File: src/rtl/alu_pkg.sv
// Shared definitions for the ALU request scheduler: opcode encodings,
// FSM state encoding and the opcode legality helper.
package alu_pkg;

   localparam logic [2:0] OP_OR  = 3'b000;
   localparam logic [2:0] OP_AND = 3'b001;
   localparam logic [2:0] OP_XOR = 3'b010;
   localparam logic [2:0] OP_NOT = 3'b011;
   localparam logic [2:0] OP_ADD = 3'b100;
   localparam logic [2:0] OP_SUB = 3'b101;

   typedef enum logic [1:0] {
      ST_IDLE = 2'd0,
      ST_EXEC = 2'd1,
      ST_RESP = 2'd2
   } state_t;

   // Opcodes 110/111 have no gate unit behind the ALU mux.
   function automatic logic op_is_legal(input logic [2:0] op);
      case (op)
         OP_OR, OP_AND, OP_XOR, OP_NOT, OP_ADD, OP_SUB: return 1'b1;
         default:                                       return 1'b0;
      endcase
   endfunction

endpackage

File: src/rtl/rr_arbiter2.sv
// Two-requester round-robin arbiter. Purely combinational; the caller owns
// the last_grant register (0 = requester 0 was granted last).
module rr_arbiter2 (
   input  logic [1:0] req,
   input  logic       last_grant,
   output logic [1:0] grant
);

   // One-hot grant; on contention the requester not served last wins.
   always_comb begin
      grant = 2'b00;
      case (req)
         2'b01:   grant = 2'b01;
         2'b10:   grant = 2'b10;
         2'b11:   grant = last_grant ? 2'b01 : 2'b10;
         default: grant = 2'b00;
      endcase
   end

endmodule

File: src/rtl/alu_req_scheduler.sv
// Shares one combinational ALU between two requesters. Commands are
// arbitrated round-robin, operands are driven and held for ALU_LAT cycles,
// the result is captured and returned tagged with the requester id.
// Optional build macro: ALU_SCHED_STATS_EN adds per-requester completion
// counters done_cnt0/done_cnt1.
//
//   state   | meaning
//   --------+-----------------------------------------------------------
//   ST_IDLE | accepting one command; ready offered to the granted side
//   ST_EXEC | alu_* held, latency down-counter running, capture at 0
//   ST_RESP | rsp_valid high, waiting for rsp_ready
module alu_req_scheduler
   import alu_pkg::*;
#(
   parameter int WIDTH   = 16,
   parameter int ALU_LAT = 1
) (
   input  logic             clk,
   input  logic             rst,
   input  logic             req0_valid,
   output logic             req0_ready,
   input  logic [2:0]       req0_op,
   input  logic [WIDTH-1:0] req0_a,
   input  logic [WIDTH-1:0] req0_b,
   input  logic             req1_valid,
   output logic             req1_ready,
   input  logic [2:0]       req1_op,
   input  logic [WIDTH-1:0] req1_a,
   input  logic [WIDTH-1:0] req1_b,
   output logic [2:0]       alu_op,
   output logic [WIDTH-1:0] alu_a,
   output logic [WIDTH-1:0] alu_b,
   input  logic [WIDTH-1:0] alu_r,
   output logic             rsp_valid,
   input  logic             rsp_ready,
   output logic             rsp_id,
   output logic [WIDTH-1:0] rsp_data,
   output logic             rsp_err
`ifdef ALU_SCHED_STATS_EN
   ,
   output logic [15:0]      done_cnt0,
   output logic [15:0]      done_cnt1
`endif
);

   localparam int              CNT_W    = (ALU_LAT > 1) ? $clog2(ALU_LAT) : 1;
   localparam logic [CNT_W-1:0] CNT_LOAD = CNT_W'(ALU_LAT - 1);

   state_t             r_state;
   logic               r_last_grant;
   logic [CNT_W-1:0]   r_cnt;

   logic [1:0]         w_grant;
   logic               w_idle;
   logic               w_sel;
   logic               w_hs;
   logic [2:0]         w_op;
   logic [WIDTH-1:0]   w_a;
   logic [WIDTH-1:0]   w_b;

   rr_arbiter2 u_arb (
      .req        ({req1_valid, req0_valid}),
      .last_grant (r_last_grant),
      .grant      (w_grant)
   );

   // Readies are held low while reset is asserted so no handshake is seen.
   assign w_idle     = (r_state == ST_IDLE) && !rst;
   assign req0_ready = w_idle && w_grant[0];
   assign req1_ready = w_idle && w_grant[1];

   assign w_sel = w_grant[1];
   assign w_hs  = (req0_valid && req0_ready) || (req1_valid && req1_ready);
   assign w_op  = w_sel ? req1_op : req0_op;
   assign w_a   = w_sel ? req1_a  : req0_a;
   assign w_b   = w_sel ? req1_b  : req0_b;

   // Sequencing FSM with registered ALU operands and response.
   always_ff @(posedge clk or posedge rst) begin
      if (rst) begin
         r_state      <= ST_IDLE;
         r_last_grant <= 1'b1;
         r_cnt        <= '0;
         alu_op       <= '0;
         alu_a        <= '0;
         alu_b        <= '0;
         rsp_valid    <= 1'b0;
         rsp_id       <= 1'b0;
         rsp_data     <= '0;
         rsp_err      <= 1'b0;
      end else begin
         case (r_state)
            ST_IDLE: begin
               if (w_hs) begin
                  r_last_grant <= w_sel;
                  rsp_id       <= w_sel;
                  if (op_is_legal(w_op)) begin
                     alu_op  <= w_op;
                     alu_a   <= w_a;
                     alu_b   <= w_b;
                     r_cnt   <= CNT_LOAD;
                     r_state <= ST_EXEC;
                  end else begin
                     // ALU is left untouched so it does not toggle for a reject.
                     rsp_valid <= 1'b1;
                     rsp_err   <= 1'b1;
                     rsp_data  <= '0;
                     r_state   <= ST_RESP;
                  end
               end
            end
            ST_EXEC: begin
               if (r_cnt == '0) begin
                  rsp_data  <= alu_r;
                  rsp_err   <= 1'b0;
                  rsp_valid <= 1'b1;
                  r_state   <= ST_RESP;
               end else begin
                  r_cnt <= r_cnt - CNT_W'(1);
               end
            end
            ST_RESP: begin
               if (rsp_ready) begin
                  rsp_valid <= 1'b0;
                  r_state   <= ST_IDLE;
               end
            end
            default: r_state <= ST_IDLE;
         endcase
      end
   end

`ifdef ALU_SCHED_STATS_EN
   // Completed response handshakes per requester, errors included; wraps.
   always_ff @(posedge clk or posedge rst) begin
      if (rst) begin
         done_cnt0 <= 16'd0;
         done_cnt1 <= 16'd0;
      end else if (r_state == ST_RESP && rsp_valid && rsp_ready) begin
         if (rsp_id) done_cnt1 <= done_cnt1 + 16'd1;
         else        done_cnt0 <= done_cnt0 + 16'd1;
      end
   end
`endif

endmodule

File: config.mk
export PLATFORM = ihp-sg13g2
export DESIGN_NAME = alu_req_scheduler
export DESIGN_NICKNAME = d
export VERILOG_FILES = /design/src/rtl/alu_pkg.sv /design/src/rtl/rr_arbiter2.sv /design/src/rtl/alu_req_scheduler.sv
export SDC_FILE = /design/constraint.sdc
export NUM_CORES = 1
export LEC_CHECK = 0
export ABC_AREA = 1
export BUFFER_PORTS_ARGS = -buffer_cell sg13g2_buf_2
export CAP_MARGIN = 20
export CORE_MARGIN = 25
export CORE_UTILIZATION = 47
export CTS_BUF_LIST = sg13g2_buf_16
export CTS_CLUSTER_DIAMETER = 80
export CTS_CLUSTER_SIZE = 6
export DETAILED_ROUTE_END_ITERATION = 10
export MAX_ROUTING_LAYER = Metal4
export PLACE_DENSITY_LB_ADDON = 0.3
export SYNTH_ARGS = -nofsm -noshare
export SYNTH_HDL_FRONTEND = slang
export SYNTH_SLANG_ARGS = --single-unit
File: constraint.sdc
create_clock -name clk -period 2.8 [get_ports clk]
set_clock_uncertainty 0.05 [all_clocks]
set_input_delay 0.42 -clock clk [delete_from_list [all_inputs] [get_ports clk]]
set_output_delay 0.42 -clock clk [all_outputs]
set_load 0.01 [all_outputs]
File: ihp-sg13g2_excerpts/config.mk
# Some lines of ihp-sg13g2/config.mk
# A value set with ?= is a default, which the design's own settings replace.
export DONT_USE_CELLS += \
sg13g2_lgcp_1 \
sg13g2_sighold \
sg13g2_slgcp_1 \
sg13g2_dfrbp_2
export MIN_ROUTING_LAYER    ?= Metal2
export MAX_ROUTING_LAYER    ?= Metal5
File: ihp-sg13g2_excerpts/tech.lef
# Some lines of ihp-sg13g2/lef/sg13g2_tech.lef
LAYER Metal1
  TYPE ROUTING ;
  DIRECTION HORIZONTAL ;
  PITCH 0.42 ;
  WIDTH 0.16 ;
END Metal1
LAYER Metal2
  TYPE ROUTING ;
  DIRECTION VERTICAL ;
  PITCH 0.48 ;
  WIDTH 0.20 ;
END Metal2
LAYER Metal3
  TYPE ROUTING ;
  DIRECTION HORIZONTAL ;
  PITCH 0.42 ;
  WIDTH 0.20 ;
END Metal3
LAYER Metal4
  TYPE ROUTING ;
  DIRECTION VERTICAL ;
  PITCH 0.48 ;
  WIDTH 0.20 ;
END Metal4
LAYER Metal5
  TYPE ROUTING ;
  DIRECTION HORIZONTAL ;
  PITCH 0.42 ;
  WIDTH 0.20 ;
END Metal5
# Some lines of ihp-sg13g2/lef/sg13g2_stdcell.lef
SITE CoreSite
  CLASS CORE ;
  SIZE 0.48 BY 3.78 ;
END CoreSite
File: ihp-sg13g2_excerpts/setRC.tcl
# Some lines of ihp-sg13g2/setRC.tcl
# Resistance in kohm and capacitance in pF, per um of wire. Final timing uses extracted values instead.
set_layer_rc -layer Metal2 -resistance 2.53519E-03 -capacitance 1.69121E-04
set_layer_rc -layer Metal3 -resistance 1.54329E-03 -capacitance 1.82832E-04
set_layer_rc -layer Metal4 -resistance 6.31424E-04 -capacitance 1.66454E-04
set_layer_rc -layer Metal5 -resistance 6.84051E-04 -capacitance 8.57431E-05
set_wire_rc -signal -resistance 2.07259E-03 -capacitance 1.73072E-04
set_wire_rc -clock -resistance 2.48603E-03 -capacitance 1.44812E-04
File: ihp-sg13g2_excerpts/cells.lib
/* An excerpt, not the whole library; the values are those that the flow read. It holds, for a
   selection of cell families, the type with the most total area after synthesis of run 1. It also
   covers part of the worst setup path after layout of run 1. Delay tables are given for some arcs
   of that path. Further tables are examples, with their first few index points only. Everything
   else is left out. */
/* ihp-sg13g2/lib/sg13g2_stdcell_typ_1p20V_25C.lib */
library (sg13g2_stdcell_typ_1p20V_25C) {
  delay_model : table_lookup;
  capacitive_load_unit (1,pf);
  leakage_power_unit : "1pW";
  time_unit : "1ns";
  voltage_unit : "1V";
  nom_temperature : 25;
  nom_voltage : 1.2;
  operating_conditions (sg13g2_stdcell_typ_1p20V_25C) {
    process : 1;
    temperature : 25;
    voltage : 1.2;
  }
  power_lut_template (POWER_7x7ds1) {
    variable_1 : input_transition_time;
    variable_2 : total_output_net_capacitance;
  }
  lu_table_template (TIMING_DELAY_7x7ds1) {
    variable_1 : input_net_transition;
    variable_2 : total_output_net_capacitance;
  }
  power_lut_template (passive_POWER_7x1ds1) {
    variable_1 : input_transition_time;
  }
  cell (sg13g2_buf_2) {
    area : 9.072;
    cell_leakage_power : 181.545;
    pin (X) {
      direction : "output";
      function : "A";
      timing () {
        related_pin : "A";
        timing_sense : positive_unate;
        timing_type : combinational;
        cell_rise (TIMING_DELAY_7x7ds1) {
          index_1 ("0.0186, 0.0966, 0.174, 0.3294, 0.6408, 1.263, 2.5074");
          index_2 ("0.001, 0.0468, 0.078, 0.1296, 0.216, 0.36, 0.6");
          values ( \
            "0.0560683, 0.126202, 0.169967, 0.241918, 0.362315, 0.562233, 0.895548", \
            "0.0935084, 0.164723, 0.20844, 0.280341, 0.400506, 0.601202, 0.934418", \
            "0.117733, 0.190429, 0.234213, 0.306203, 0.42641, 0.626761, 0.960431", \
            "0.152792, 0.229717, 0.272788, 0.344359, 0.46425, 0.664215, 0.997503", \
            "0.200937, 0.287749, 0.330368, 0.401223, 0.520785, 0.719891, 1.05289", \
            "0.26609, 0.368462, 0.411913, 0.48229, 0.601108, 0.800279, 1.13212", \
            "0.354724, 0.48041, 0.528316, 0.600564, 0.719995, 0.917843, 1.24889" \
          );
        }
      }
    }
    pin (A) {
      direction : "input";
      capacitance : 0.00261926;
      rise_capacitance : 0.002663;
      fall_capacitance : 0.00257552;
    }
  }
  cell (sg13g2_dfrbpq_1) {
    area : 48.9888;
    cell_leakage_power : 510.516;
    pin (Q) {
      direction : "output";
      function : "IQ";
    }
    pin (CLK) {
      direction : "input";
      capacitance : 0.00276968;
      rise_capacitance : 0.00296935;
      fall_capacitance : 0.00253673;
      internal_power () {
        rise_power (passive_POWER_7x1ds1) {
          index_1 ("0.0186, 0.0966");
          values ( \
            "0.0110468, 0.0106605" \
          );
        }
      }
    }
    pin (D) {
      direction : "input";
      capacitance : 0.00141962;
      rise_capacitance : 0.00140953;
      fall_capacitance : 0.00142972;
    }
    pin (RESET_B) {
      direction : "input";
      capacitance : 0.00508666;
      rise_capacitance : 0.00509659;
      fall_capacitance : 0.00507838;
    }
    ff (IQ,IQN) {
      clear : "RESET_B'";
      clocked_on : "CLK";
      next_state : "D";
    }
  }
  cell (sg13g2_inv_1) {
    area : 5.4432;
    cell_leakage_power : 63.0032;
    pin (Y) {
      direction : "output";
      function : "!(A)";
    }
    pin (A) {
      direction : "input";
      capacitance : 0.00286745;
      rise_capacitance : 0.0029192;
      fall_capacitance : 0.00281571;
    }
  }
  cell (sg13g2_nand2_1) {
    area : 7.2576;
    cell_leakage_power : 81.2456;
    pin (Y) {
      direction : "output";
      function : "!(A*B)";
      timing () {
        related_pin : "A";
        timing_sense : negative_unate;
        timing_type : combinational;
        cell_fall (TIMING_DELAY_7x7ds1) {
          index_1 ("0.0186, 0.0966, 0.174, 0.3294, 0.6408, 1.263, 2.5074");
          index_2 ("0.001, 0.0234, 0.039, 0.0648, 0.108, 0.18, 0.3");
          values ( \
            "0.0301493, 0.124142, 0.187883, 0.29313, 0.469409, 0.762919, 1.25192", \
            "0.0529312, 0.165599, 0.230177, 0.335584, 0.511926, 0.805905, 1.2946", \
            "0.0657727, 0.201198, 0.27019, 0.377409, 0.55381, 0.84744, 1.33675", \
            "0.083334, 0.257155, 0.338092, 0.455491, 0.636576, 0.930417, 1.41947", \
            "0.108238, 0.339725, 0.442995, 0.58445, 0.789091, 1.09727, 1.58804", \
            "0.142924, 0.458353, 0.594399, 0.778627, 1.03151, 1.38982, 1.91688", \
            "0.191579, 0.617376, 0.80621, 1.05328, 1.38733, 1.84044, 2.47157" \
          );
        }
      }
      internal_power () {
        related_pin : "B";
        rise_power (POWER_7x7ds1) {
          index_1 ("0.0186, 0.0966, 0.174");
          index_2 ("0.001, 0.0234, 0.039");
          values ( \
            "0.00191815, 0.00206323, 0.00203896", \
            "0.00176814, 0.00192937, 0.00193448", \
            "0.00188254, 0.00186873, 0.00190522" \
          );
        }
      }
    }
    pin (A) {
      direction : "input";
      capacitance : 0.00288593;
      rise_capacitance : 0.00292764;
      fall_capacitance : 0.00284422;
    }
    pin (B) {
      direction : "input";
      capacitance : 0.00297812;
      rise_capacitance : 0.00309603;
      fall_capacitance : 0.0028602;
    }
  }
  cell (sg13g2_o21ai_1) {
    area : 9.072;
    cell_leakage_power : 126.64;
    pin (Y) {
      direction : "output";
      function : "!((A1+A2)*B1)";
    }
    pin (A1) {
      direction : "input";
      capacitance : 0.00337155;
      rise_capacitance : 0.00346418;
      fall_capacitance : 0.00327892;
    }
    pin (A2) {
      direction : "input";
      capacitance : 0.0033406;
      rise_capacitance : 0.00352754;
      fall_capacitance : 0.00315366;
    }
    pin (B1) {
      direction : "input";
      capacitance : 0.00320963;
      rise_capacitance : 0.00329962;
      fall_capacitance : 0.00311964;
    }
  }
}
== Cells and area after synthesis of run 1, for the excerpt's cell types ==
Instances and area
  dfrbpq_1: number 57, area of all instances 2792.4 um^2
  nand2_1: number 92, area of all instances 667.7 um^2
  o21ai_1: number 67, area of all instances 607.8 um^2
  inv_1: number 12, area of all instances 65.3 um^2
  buf_2: number 7, area of all instances 63.5 um^2
  types not in the excerpt (12): number 65, area of all instances 622.3 um^2
  total: number 300, area of all instances 4819.0 um^2

== Slew, load and delay along the final worst setup path of run 1 ==
With extracted wires. A load is pins plus wire; the timer also models wire resistance, so a delay can differ from the table's value at that load.
Start of the path
  path kind: input-to-reg
  input arrival: 0.4200 ns
Arc by arc
  buf_2: timing arc A -> X, edge in and out rise -> rise, wire delay to the input 0.0001 ns, slew at the input 0.0001 ns, fanout 3, load capacitance 0.0148 pF, cell delay 0.0682 ns, output arrival 0.4883 ns
  nand2_2: timing arc B -> Y, edge in and out rise -> fall, wire delay to the input 0.0002 ns, slew at the input 0.0399 ns, fanout 3, load capacitance 0.0141 pF, cell delay 0.0694 ns, output arrival 0.5579 ns
  nand2_2: timing arc A -> Y, edge in and out fall -> rise, wire delay to the input 0.0001 ns, slew at the input 0.0545 ns, fanout 5, load capacitance 0.0202 pF, cell delay 0.0613 ns, output arrival 0.6193 ns
  buf_1: timing arc A -> X, edge in and out rise -> rise, wire delay to the input 0.0002 ns, slew at the input 0.0561 ns, fanout 8, load capacitance 0.0354 pF, cell delay 0.1649 ns, output arrival 0.7844 ns
  nand2_1: timing arc A -> Y, edge in and out rise -> fall, wire delay to the input 0.0003 ns, slew at the input 0.1497 ns, fanout 1, load capacitance 0.0057 pF, cell delay 0.0886 ns, output arrival 0.8732 ns
  nand2_1: timing arc A -> Y, edge in and out fall -> rise, wire delay to the input 0.0001 ns, slew at the input 0.0646 ns, fanout 2, load capacitance 0.0104 pF, cell delay 0.0672 ns, output arrival 0.9405 ns
  nand2_1: timing arc A -> Y, edge in and out rise -> fall, wire delay to the input 0.0001 ns, slew at the input 0.0652 ns, fanout 2, load capacitance 0.0096 pF, cell delay 0.0841 ns, output arrival 1.0247 ns
  nand2_1: timing arc A -> Y, edge in and out fall -> rise, wire delay to the input 0.0001 ns, slew at the input 0.0709 ns, fanout 8, load capacitance 0.0355 pF, cell delay 0.1491 ns, output arrival 1.1739 ns
  buf_1: timing arc A -> X, edge in and out rise -> rise, wire delay to the input 0.0011 ns, slew at the input 0.1560 ns, fanout 8, load capacitance 0.0328 pF, cell delay 0.1916 ns, output arrival 1.3666 ns
  buf_1: timing arc A -> X, edge in and out rise -> rise, wire delay to the input 0.0004 ns, slew at the input 0.1397 ns, fanout 8, load capacitance 0.0354 pF, cell delay 0.1944 ns, output arrival 1.5614 ns
  nand2_1: timing arc A -> Y, edge in and out rise -> fall, wire delay to the input 0.0003 ns, slew at the input 0.1498 ns, fanout 1, load capacitance 0.0063 pF, cell delay 0.0921 ns, output arrival 1.6538 ns
  o21ai_1: timing arc B1 -> Y, edge in and out fall -> rise, wire delay to the input 0.0001 ns, slew at the input 0.0676 ns, fanout 1, load capacitance 0.0017 pF, cell delay 0.0438 ns, output arrival 1.6977 ns
End of the path
  arrival time: 1.6977 ns
  data required time: 2.8288 ns
  setup slack: 1.1311 ns

==> run_results.csv, run 1 <==
group,metric,value,unit
timing,fin_ws,1.131,ns
setup_path,cp.buffers_inverters,4,
detailed_routing,vias_per_cell,5.146,
yosys,synth_warnings,1,
yosys,syn_nets,391,
worst_hold_path,hold_path.class,"reg2reg",
final_layout,layout.nets,571,
yosys,synthCells,300,
setup_path,worstPathRequired,2.83,ns
final_layout,multi_input_area,1785,sq um
detailed_routing,vias,2496,
detailed_routing,drtAntennaViolNets,0,
timing,tightest_slew,0.2264,ns
timing,period_needed,1.669,ns
setup_path,end_kind,"register",
clocking,clock_sinks,57,
yosys,syn_area,4819,sq um
detailed_routing,routedWlPerCell,26.00,um
grt,globalRoute.totalOverflow,0,
clocking,cts_hold_buffers,0,
final_layout,drive_above_1_share,34.64,%
timing,timing.max_slew.rel_slack,90.97,%
timing,tns,0,ns
grt,antenna_found_initial,0,
setup_path,critPathMaxStageDelay,0.19,ns
timing,maxSlewViolCount,0,
timing,fmax,0.5992,GHz
timing,fanout_violations,1,
job,cap_violations,0,
grt,grt_usage,10.17,%
clocking,cts_setup_buffers,0,
setup_path,crit_top_cell,"nand2_1",
detailed_routing,drc,0,
timing,setup_viol,0,
yosys,seq_area_frac_synth,57.94,%
floorplan,core,9907,sq um
yosys,ys_types,17,
floorplan,die-area,22880,sq um
status,failed_checks,"fanout limit",
placed_design,port_buffers,146,
setup_path,cp_slowest_cell,"buf_1",
pwr,ir_worst_vdd,10.84,mV
pwr,p_leak,242.4,nW
clocking,cts_buffer_depth,2,
floorplan,fp-row-count,26,
final_layout,fill_cells,462,
clocking,h-tree-depth,4,
grt,grt_pass1_vias,2563,
clocking,clk_pin_slew,0.02,ns
clocking,ctsResizeCount,0,
floorplan,initial_core_util,48.64,%
clocking,cts-buffers-inserted,17,
setup_path,cp-start-kind,"primary input",
timing,hold_violations,0,
final_layout,regArea,2792,sq um
timing,period_share,59.60,%
clocking,root_buffer,"buf_16",
setup_path,crit_family,"buffers and inverters",
pwr,power.density,532.8,nW/um^2
detailed_routing,dr.pass1.iters,4,
setup_path,path_class,"in2reg",
yosys,synth_area_per_cell,16.06,sq um
floorplan,n_tap_cell,0,
floorplan,chipHeight,151.3,um
detailed_routing,drt_wl_total,12.61,mm
floorplan,pin_count,147,
placed_design,globalplace.congestion,0.6774,
setup_path,path_cells,"buf_2, nand2_2, nand2_2, buf_1, nand2_1, nand2_1, nand2_1, nand2_1, buf_1, buf_1, nand2_1, o21ai_1",
yosys,synth-seq-cells,57,
placed_design,dp_hpwl,10.42,mm
clocking,cts_tree,"done",
setup_path,crit_arrival,1.70,ns
grt,grt_max_degree,17,
floorplan,die_w,151.3,um
status,status,"finished with violations",
setup_path,cp_max_fo,8,
final_layout,area_growth,45.44,%
placed_design,place_ws,0.9545,ns
timing,rsz0062_at_grt,"no",
clocking,clock_latency,0.21,ns
final_layout,antenna_cells,0,
detailed_routing,dr.first_iter.drc_count,156,
grt,grt_pass1_wl,18.37,mm
## metrics by stage
step	utilization [%]	total power, W	std cells	hold slack, ns	cell area (sq um)
6_report	70.75	0.003734	485	0.2325	7009
5_1_grt	70.75	0.003923	485	0.2463	7009
4_1_cts	70.75	0.003772	485	0.2349	7009
3_5_place_dp	62.58	0.002572	461	0.2277	6200
3_3_place_gp	62.58	0.002540	461	0.2242	6200
2_1_floorplan	-	0.002140	300	0.2399	4819
## metal layers
metal,routed length (um),global-route usage [%],share of wire [%],vias up
Metal5,0,-,0,-
Metal3,5086,10.65,40,43
Metal2,7328,19.72,58,1073
Metal1,-,-,-,1380
Metal4,194,0,1.5,0
## Yosys cell counts
cell type | n | area, sq um
a21oi_2 | 1 | 14.52
a21oi_1 | 4 | 36.29
a21o_1 | 2 | 25.40
nand2_1 | 92 | 667.7
buf_1 | 7 | 50.80
buf_2 | 7 | 63.50
nor2_1 | 5 | 36.29
nor2b_1 | 2 | 18.14
nand2b_1 | 33 | 299.4
nand3_1 | 4 | 36.29
buf_8 | 2 | 47.17
buf_4 | 1 | 14.52
dfrbpq_1 | 57 | 2792
o21ai_1 | 67 | 607.8
inv_1 | 12 | 65.32
nor2_2 | 1 | 10.89
nand2_2 | 3 | 32.66
## flip-flops by register name, indices dropped and copies added, names as in the netlist
register,flops
alu_a,16
alu_b,16
alu_op,3
r_last_grant,1
r_state,2
rsp_data,16
rsp_err,1
rsp_id,1
rsp_valid,1
## placed cells by master, fill, tap and decap left out
cell / count
a21oi_2: 1
buf_1: 32
nor2b_1: 2
a21oi_1: 4
dfrbpq_1: 57
nor2_2: 1
nor2_1: 5
nand2_1: 92
nand3_1: 4
buf_16: 17
nand2b_1: 33
o21ai_1: 67
buf_2: 146
inv_1: 19
a21o_1: 2
nand2_2: 3
## area by class of cell
cell class | instances | area share (%)
repair buffers | 178 | 22.21
inverters | 12 | 0.9319
multi-input cells | 214 | 25.47
clock buffers | 17 | 11.00
clock inverters | 7 | 0.5436
flip-flops and latches | 57 | 39.84
## cell families (layout without fill, tap and decap cells)
group,Yosys count,in the layout,share of synthesized area (%)
simple gates,140,140,22.85
buf+inv,29,214,5.008
flops,57,57,57.94
compound gates,74,74,14.19
## final timing paths
kind | cells after the start | slack [ns] | start | to
min in group asynchronous | 2 | 0.46 | rst | rsp_data[14]$_DFFE_PP0P_
hold reg to reg | 2 | 0.23 | rsp_data[8]$_DFFE_PP0P_ | rsp_data[8]$_DFFE_PP0P_
setup / recovery | 12 | 1.13 | req0_valid | alu_a[1]$_DFFE_PP0P_
hold / removal | 2 | 0.23 | rsp_data[8]$_DFFE_PP0P_ | rsp_data[8]$_DFFE_PP0P_
max in group asynchronous | 5 | 1.45 | rst | alu_a[0]$_DFFE_PP0P_
setup reg to reg | 12 | 1.20 | r_last_grant$_DFFE_PP1P_ | alu_a[1]$_DFFE_PP0P_
## report_power, final
group,internal (W),switching (W)
registers,0.00160,0.000119
logic,0.000366,0.000464
clock network,0.000881,0.000301
## worst min-delay path, delay by kind of cell (launching register included)
kind             cells  cell delay (ns)
DFF                  1             0.17
and+or+nand+nor      2             0.08
Power figures use the tool's default switching activity.
==> run 2: changes to the inputs <==
Clock period 2.8 ns to 1.7 ns, I/O delays scaled along.
==> run_results.csv, run 2 (same netlist as run 1, synthesis figures left out) <==
group,metric,value,unit
floorplan,fp-row-count,26,
final_layout,area_growth,46.35,%
clocking,cts_buffer_depth,2,
detailed_routing,drc,0,
placed_design,dp_hpwl,10.62,mm
timing,holdWs,0.1651,ns
pwr,ir_worst_vdd,11.61,mV
clocking,cts_hold_buffers,0,
final_layout,fin_area,7053,sq um
pwr,p_leak,236.9,nW
timing,timing.max_slew.rel_slack,90.81,%
timing,tightest_slew,0.2303,ns
setup_path,cp-start-kind,"register",
detailed_routing,vias,2573,
clocking,root_buffer,"buf_16",
timing,maxSlewViolCount,0,
final_layout,largestRegisters,"alu_a: 16 flops, alu_b: 16 flops, rsp_data: 16 flops",
clocking,clock_latency,0.21,ns
final_layout,stdcell_count,490,
final_layout,layout.nets,576,
clocking,cts-buffers-inserted,17,
floorplan,initial_core_util,48.64,%
detailed_routing,dr.first_iter.drc_count,91,
final_layout,drive_above_1_share,35.10,%
grt,grt_max_degree,17,
final_layout,antenna_cells,0,
clocking,h-tree-depth,4,
floorplan,pin_count,147,
timing,rsz0062_at_grt,"no",
timing,period_needed,1.364,ns
detailed_routing,routedWlPerCell,26.03,um
floorplan,die-area,22880,sq um
setup_path,path_class,"reg2reg",
clocking,clock_sinks,57,
setup_path,cp_max_fo,8,
floorplan,die_w,151.3,um
status,status,"finished with violations",
setup_path,setup.reg_to_reg.worst_slack,0.34,ns
grt,globalRoute.totalOverflow,0,
setup_path,worstPathRequired,1.73,ns
grt,grt_pass1_vias,2670,
clocking,ctsResizeCount,0,
grt,grt_usage,10.56,%
final_layout,layout_common_cells,"149 x buf_2, 92 x nand2_1, 67 x o21ai_1",
clocking,clk_pin_slew,0.02,ns
detailed_routing,drt_wl_total,12.76,mm
timing,tns,0,ns
pwr,power.density,873.4,nW/um^2
final_layout,regArea,2792,sq um
worst_hold_path,hold_path.class,"in2reg",
placed_design,dpl-instance-area,6243,sq um
setup_path,crit_arrival,1.39,ns
detailed_routing,dr.pass1.iters,4,
detailed_routing,vias_per_cell,5.251,
placed_design,dp_cells,466,
timing,fanout_violations,1,
grt,grt_pass1_wl,18.99,mm
floorplan,chipHeight,151.3,um
grt,antenna_found_initial,0,
clocking,cts_tree,"done",
timing,setup_viol,0,
timing,fmax,0.7334,GHz
job,cap_violations,0,
floorplan,n_tap_cell,0,
final_layout,multi_input_area,1785,sq um
floorplan,core,9907,sq um
timing,hold_violations,0,
placed_design,globalplace.congestion,0.7142,
placed_design,port_buffers,146,
final_layout,final_common_cell,"buf_2",
final_layout,fill_cells,473,
status,failed_checks,"fanout limit",
setup_path,end_kind,"register",
timing,period_share,80.21,%
detailed_routing,drtAntennaViolNets,0,
clocking,cts_setup_buffers,0,
run 2: cell types whose count changed in the layout (fill, tap and decap cells not counted):
cell and delta:
buf_2 +3, inv_2 +1, inv_1 -1, buf_1 +2
run 2: metrics by stage:
step	worst slack, ns	util (%)	total power [W]
CTS	0.3234	71.19	0.006221
global placement	0.3801	63.02	0.004197
finish	0.3364	71.19	0.006160
global route	0.2260	71.19	0.006462
floorplan	0.1354	-	0.003522
detailed placement	0.2518	63.02	0.004249
run 2: cell type report:
class	instances	share of cell area, %
multi-input cells	214	25.32
flip-flops and latches	57	39.59
repair buffers	183	22.67
clock buffers	17	10.93
inverters	12	0.9519
clock inverters	7	0.5403
run 2: critical path, cell delays in order (launching register included):
cell and delay (ns):
dfrbpq_1 0.18, inv_1 0.04, nand2_2 0.06, nand2_2 0.07, buf_1 0.16, buf_1 0.19, buf_1 0.21, nand2b_1 0.11
o21ai_1 0.07, o21ai_1 0.09
run 2: final timing paths:
| kind | cells after the start | start | to |
|---|---|---|---|
| setup / recovery | 9 | r_last_grant$_DFFE_PP1P_ | alu_a[3]$_DFFE_PP0P_ |
| hold / removal | 3 | alu_r[2] | rsp_data[2]$_DFFE_PP0P_ |
| setup reg to reg | 9 | r_last_grant$_DFFE_PP1P_ | alu_a[3]$_DFFE_PP0P_ |
| hold reg to reg | 2 | rsp_data[11]$_DFFE_PP0P_ | rsp_data[11]$_DFFE_PP0P_ |
| max in group asynchronous | 5 | rst | alu_b[9]$_DFFE_PP0P_ |
| min in group asynchronous | 3 | rst | rsp_valid$_DFFE_PP0P_ |
run 2: report_power, final:
part / switching [W] / internal [W] / total, W
clock: 0.000499 / 0.00145 / 0.00195
combinational: 0.000766 / 0.000613 / 0.00138
sequential: 0.000190 / 0.00264 / 0.00283
run 2: layer usage:
metal	routed length (um)	vias up	GRT usage, %
Metal1	-	1391	-
Metal2	7544	1147	20.50
Metal3	5061	35	11.03
Metal4	151	0	0
Metal5	0	-	-
==> run 3: changes to the inputs <==
Settings changed: CORE_UTILIZATION 47 to 43.
Clock period 1.7 ns to 1.2 ns, I/O delays scaled along.
==> run_results.csv, run 3 (same netlist as run 1, synthesis figures left out) <==
group,metric,value,unit
floorplan,initial_core_util,44.92,%
grt,grt_pass1_vias,2657,
timing,maxSlewViolCount,0,
detailed_routing,vias_per_cell,5.223,
grt,grt_usage,10.20,%
timing,period_needed,1.118,ns
detailed_routing,drt_wl_total,13.09,mm
final_layout,layout_common_cells,"153 x buf_2, 89 x nand2_1, 67 x o21ai_1",
setup_path,cp_max_fo,8,
pwr,power.density,1226,nW/um^2
floorplan,fp-row-count,27,
detailed_routing,dr.pass1.iters,5,
clocking,cts_buffer_depth,2,
clocking,cts-buffers-inserted,17,
job,cap_violations,0,
placed_design,port_buffers,146,
floorplan,pin_count,147,
clocking,clock_latency,0.21,ns
timing,tightest_slew,0.2383,ns
detailed_routing,wl_metal4,103,um
grt,antenna_found_initial,0,
final_layout,drive_above_1_share,39.76,%
grt,grt_pass1_wl,19.06,mm
floorplan,die_w,155.9,um
setup_path,end_kind,"register",
detailed_routing,wl_metal3,4.806,mm
setup_path,path_class,"reg2reg",
pwr,p_sw,0.002127,W
final_layout,area_growth,51.36,%
timing,rsz0062_at_grt,"yes",
detailed_routing,dr.first_iter.drc_count,107,
floorplan,die-area,24290,sq um
clocking,cts_tree,"done",
timing,fanout_violations,1,
setup_path,crit_arrival,1.14,ns
grt,globalRoute.totalOverflow,0,
clocking,clk_pin_slew,0.02,ns
setup_path,worstPathRequired,1.22,ns
detailed_routing,drtAntennaViolNets,0,
final_layout,layout.nets,579,
final_layout,largestRegisters,"alu_a: 16 flops, alu_b: 16 flops, rsp_data: 16 flops",
detailed_routing,routedLengthmetal2,8.182,mm
pwr,ir_worst_vdd,24.67,mV
clocking,root_buffer,"buf_16",
final_layout,stdcell_count,493,
placed_design,dp_cells,469,
pwr,p_int,0.006814,W
clocking,h-tree-depth,4,
timing,period_share,93.13,%
final_layout,final_common_cell,"buf_2",
floorplan,n_tap_cell,0,
pwr,pwr-share-seq,44.8,%
timing,setup_viol,0,
timing,fmax,0.8948,GHz
status,status,"finished with violations",
floorplan,core,10730,sq um
worst_hold_path,hold_path.class,"in2reg",
timing,hold_violations,0,
timing,timing.max_slew.rel_slack,90.50,%
floorplan,chipHeight,155.9,um
status,failed_checks,"fanout limit",
pwr,p_leak,275.3,nW
final_layout,fin_area,7294,sq um
placed_design,dpl-instance-area,6374,sq um
pwr,power.share.combinational,24.1,%
placed_design,globalplace.congestion,0.6927,
setup_path,cp-start-kind,"register",
final_layout,antenna_cells,0,
grt,grt_max_degree,17,
detailed_routing,drc,0,
detailed_routing,routedWlPerCell,26.56,um
placed_design,dp_hpwl,10.92,mm
detailed_routing,vias,2575,
clocking,clock_sinks,57,
pwr,switching_share,23.79,%
pwr,clock_power_share,31.0,%
clocking,cts_hold_buffers,0,
-- run 3: changes by cell type in the layout (fill, tap and decap cells not counted), sizes merged --
cell  delta
buf      +3
-- run 3: layout make-up --
cell class	instances	area, sq um
fillers	545	3435
flip-flops and latches	57	2794
repair buffers	186	1816
multi-input cells	214	1796
clock buffers	17	771.1
inverters	12	78.02
clock inverters	7	38.10
-- run 3: final timing paths --
check	start	slack (ns)	depth (start not counted)	to
worst min-delay path	rsp_ready	0.08	2	r_state[1]$_DFFE_PP0P_
worst max register to register	r_last_grant$_DFFE_PP1P_	0.08	10	alu_a[2]$_DFFE_PP0P_
max in group asynchronous	rst	0.30	5	alu_b[8]$_DFFE_PP0P_
min in group asynchronous	rst	0.14	2	alu_op[1]$_DFFE_PP0P_
worst max-delay path	r_last_grant$_DFFE_PP1P_	0.08	10	alu_a[2]$_DFFE_PP0P_
worst min register to register	rsp_data[11]$_DFFE_PP0P_	0.23	2	rsp_data[11]$_DFFE_PP0P_
-- run 3: through the flow --
| stage | power [W] | hold WS [ns] | util, % | setup TNS (ns) | setup slack (ns) |
|---|---|---|---|---|---|
| 6_report | 0.008942 | 0.08078 | 67.99 | 0 | 0.08243 |
| 3_3_place_gp | 0.006057 | 0.2244 | 59.41 | 0 | 0.04189 |
| 3_5_place_dp | 0.006143 | 0.2273 | 59.41 | -0.002561 | -0.002561 |
| 5_1_grt | 0.009382 | 0.07807 | 67.99 | -0.01027 | -0.005582 |
| 2_1_floorplan | 0.004989 | 0.2110 | - | 0 | 0.1156 |
| 4_1_cts | 0.008952 | 0.06998 | 66.95 | 0 | 0.005689 |
-- run 3: per-layer routing --
metal	global-route usage, %	up-vias	part of all wire (%)
Metal1	-	1403	-
Metal2	21.37	1140	62
Metal5	-	-	0
Metal3	9.443	32	37
Metal4	0	0	0.79
-- run 3: what timing repair did --
action | 4_1_cts | 5_1_grt
setup endpoints to repair | 0 | 39
resized for setup | 0 | 24
setup buffers | 0 | 0
hold endpoints to repair | 0 | 0
-- run 3: critical path, stage by stage, from the launching register on --
cell	delay [ns]
dfrbpq_2	0.19
inv_1	0.04
nand2_2	0.04
nand2_2	0.08
nand2_1	0.06
nand2_2	0.06
nand2_2	0.04
nand2_2	0.11
buf_8	0.12
buf_8	0.08
o21ai_1	0.10
-- run 3: power groups by stage --
stage / combinational, W / clock [W] / sequential (W)
floorplan: 0.000844 / 0 / 0.00415
global placement: 0.00206 / 0 / 0.00400
detailed placement: 0.00212 / 0 / 0.00402
CTS: 0.00213 / 0.00280 / 0.00402
global route: 0.00242 / 0.00288 / 0.00408
finish: 0.00216 / 0.00277 / 0.00401
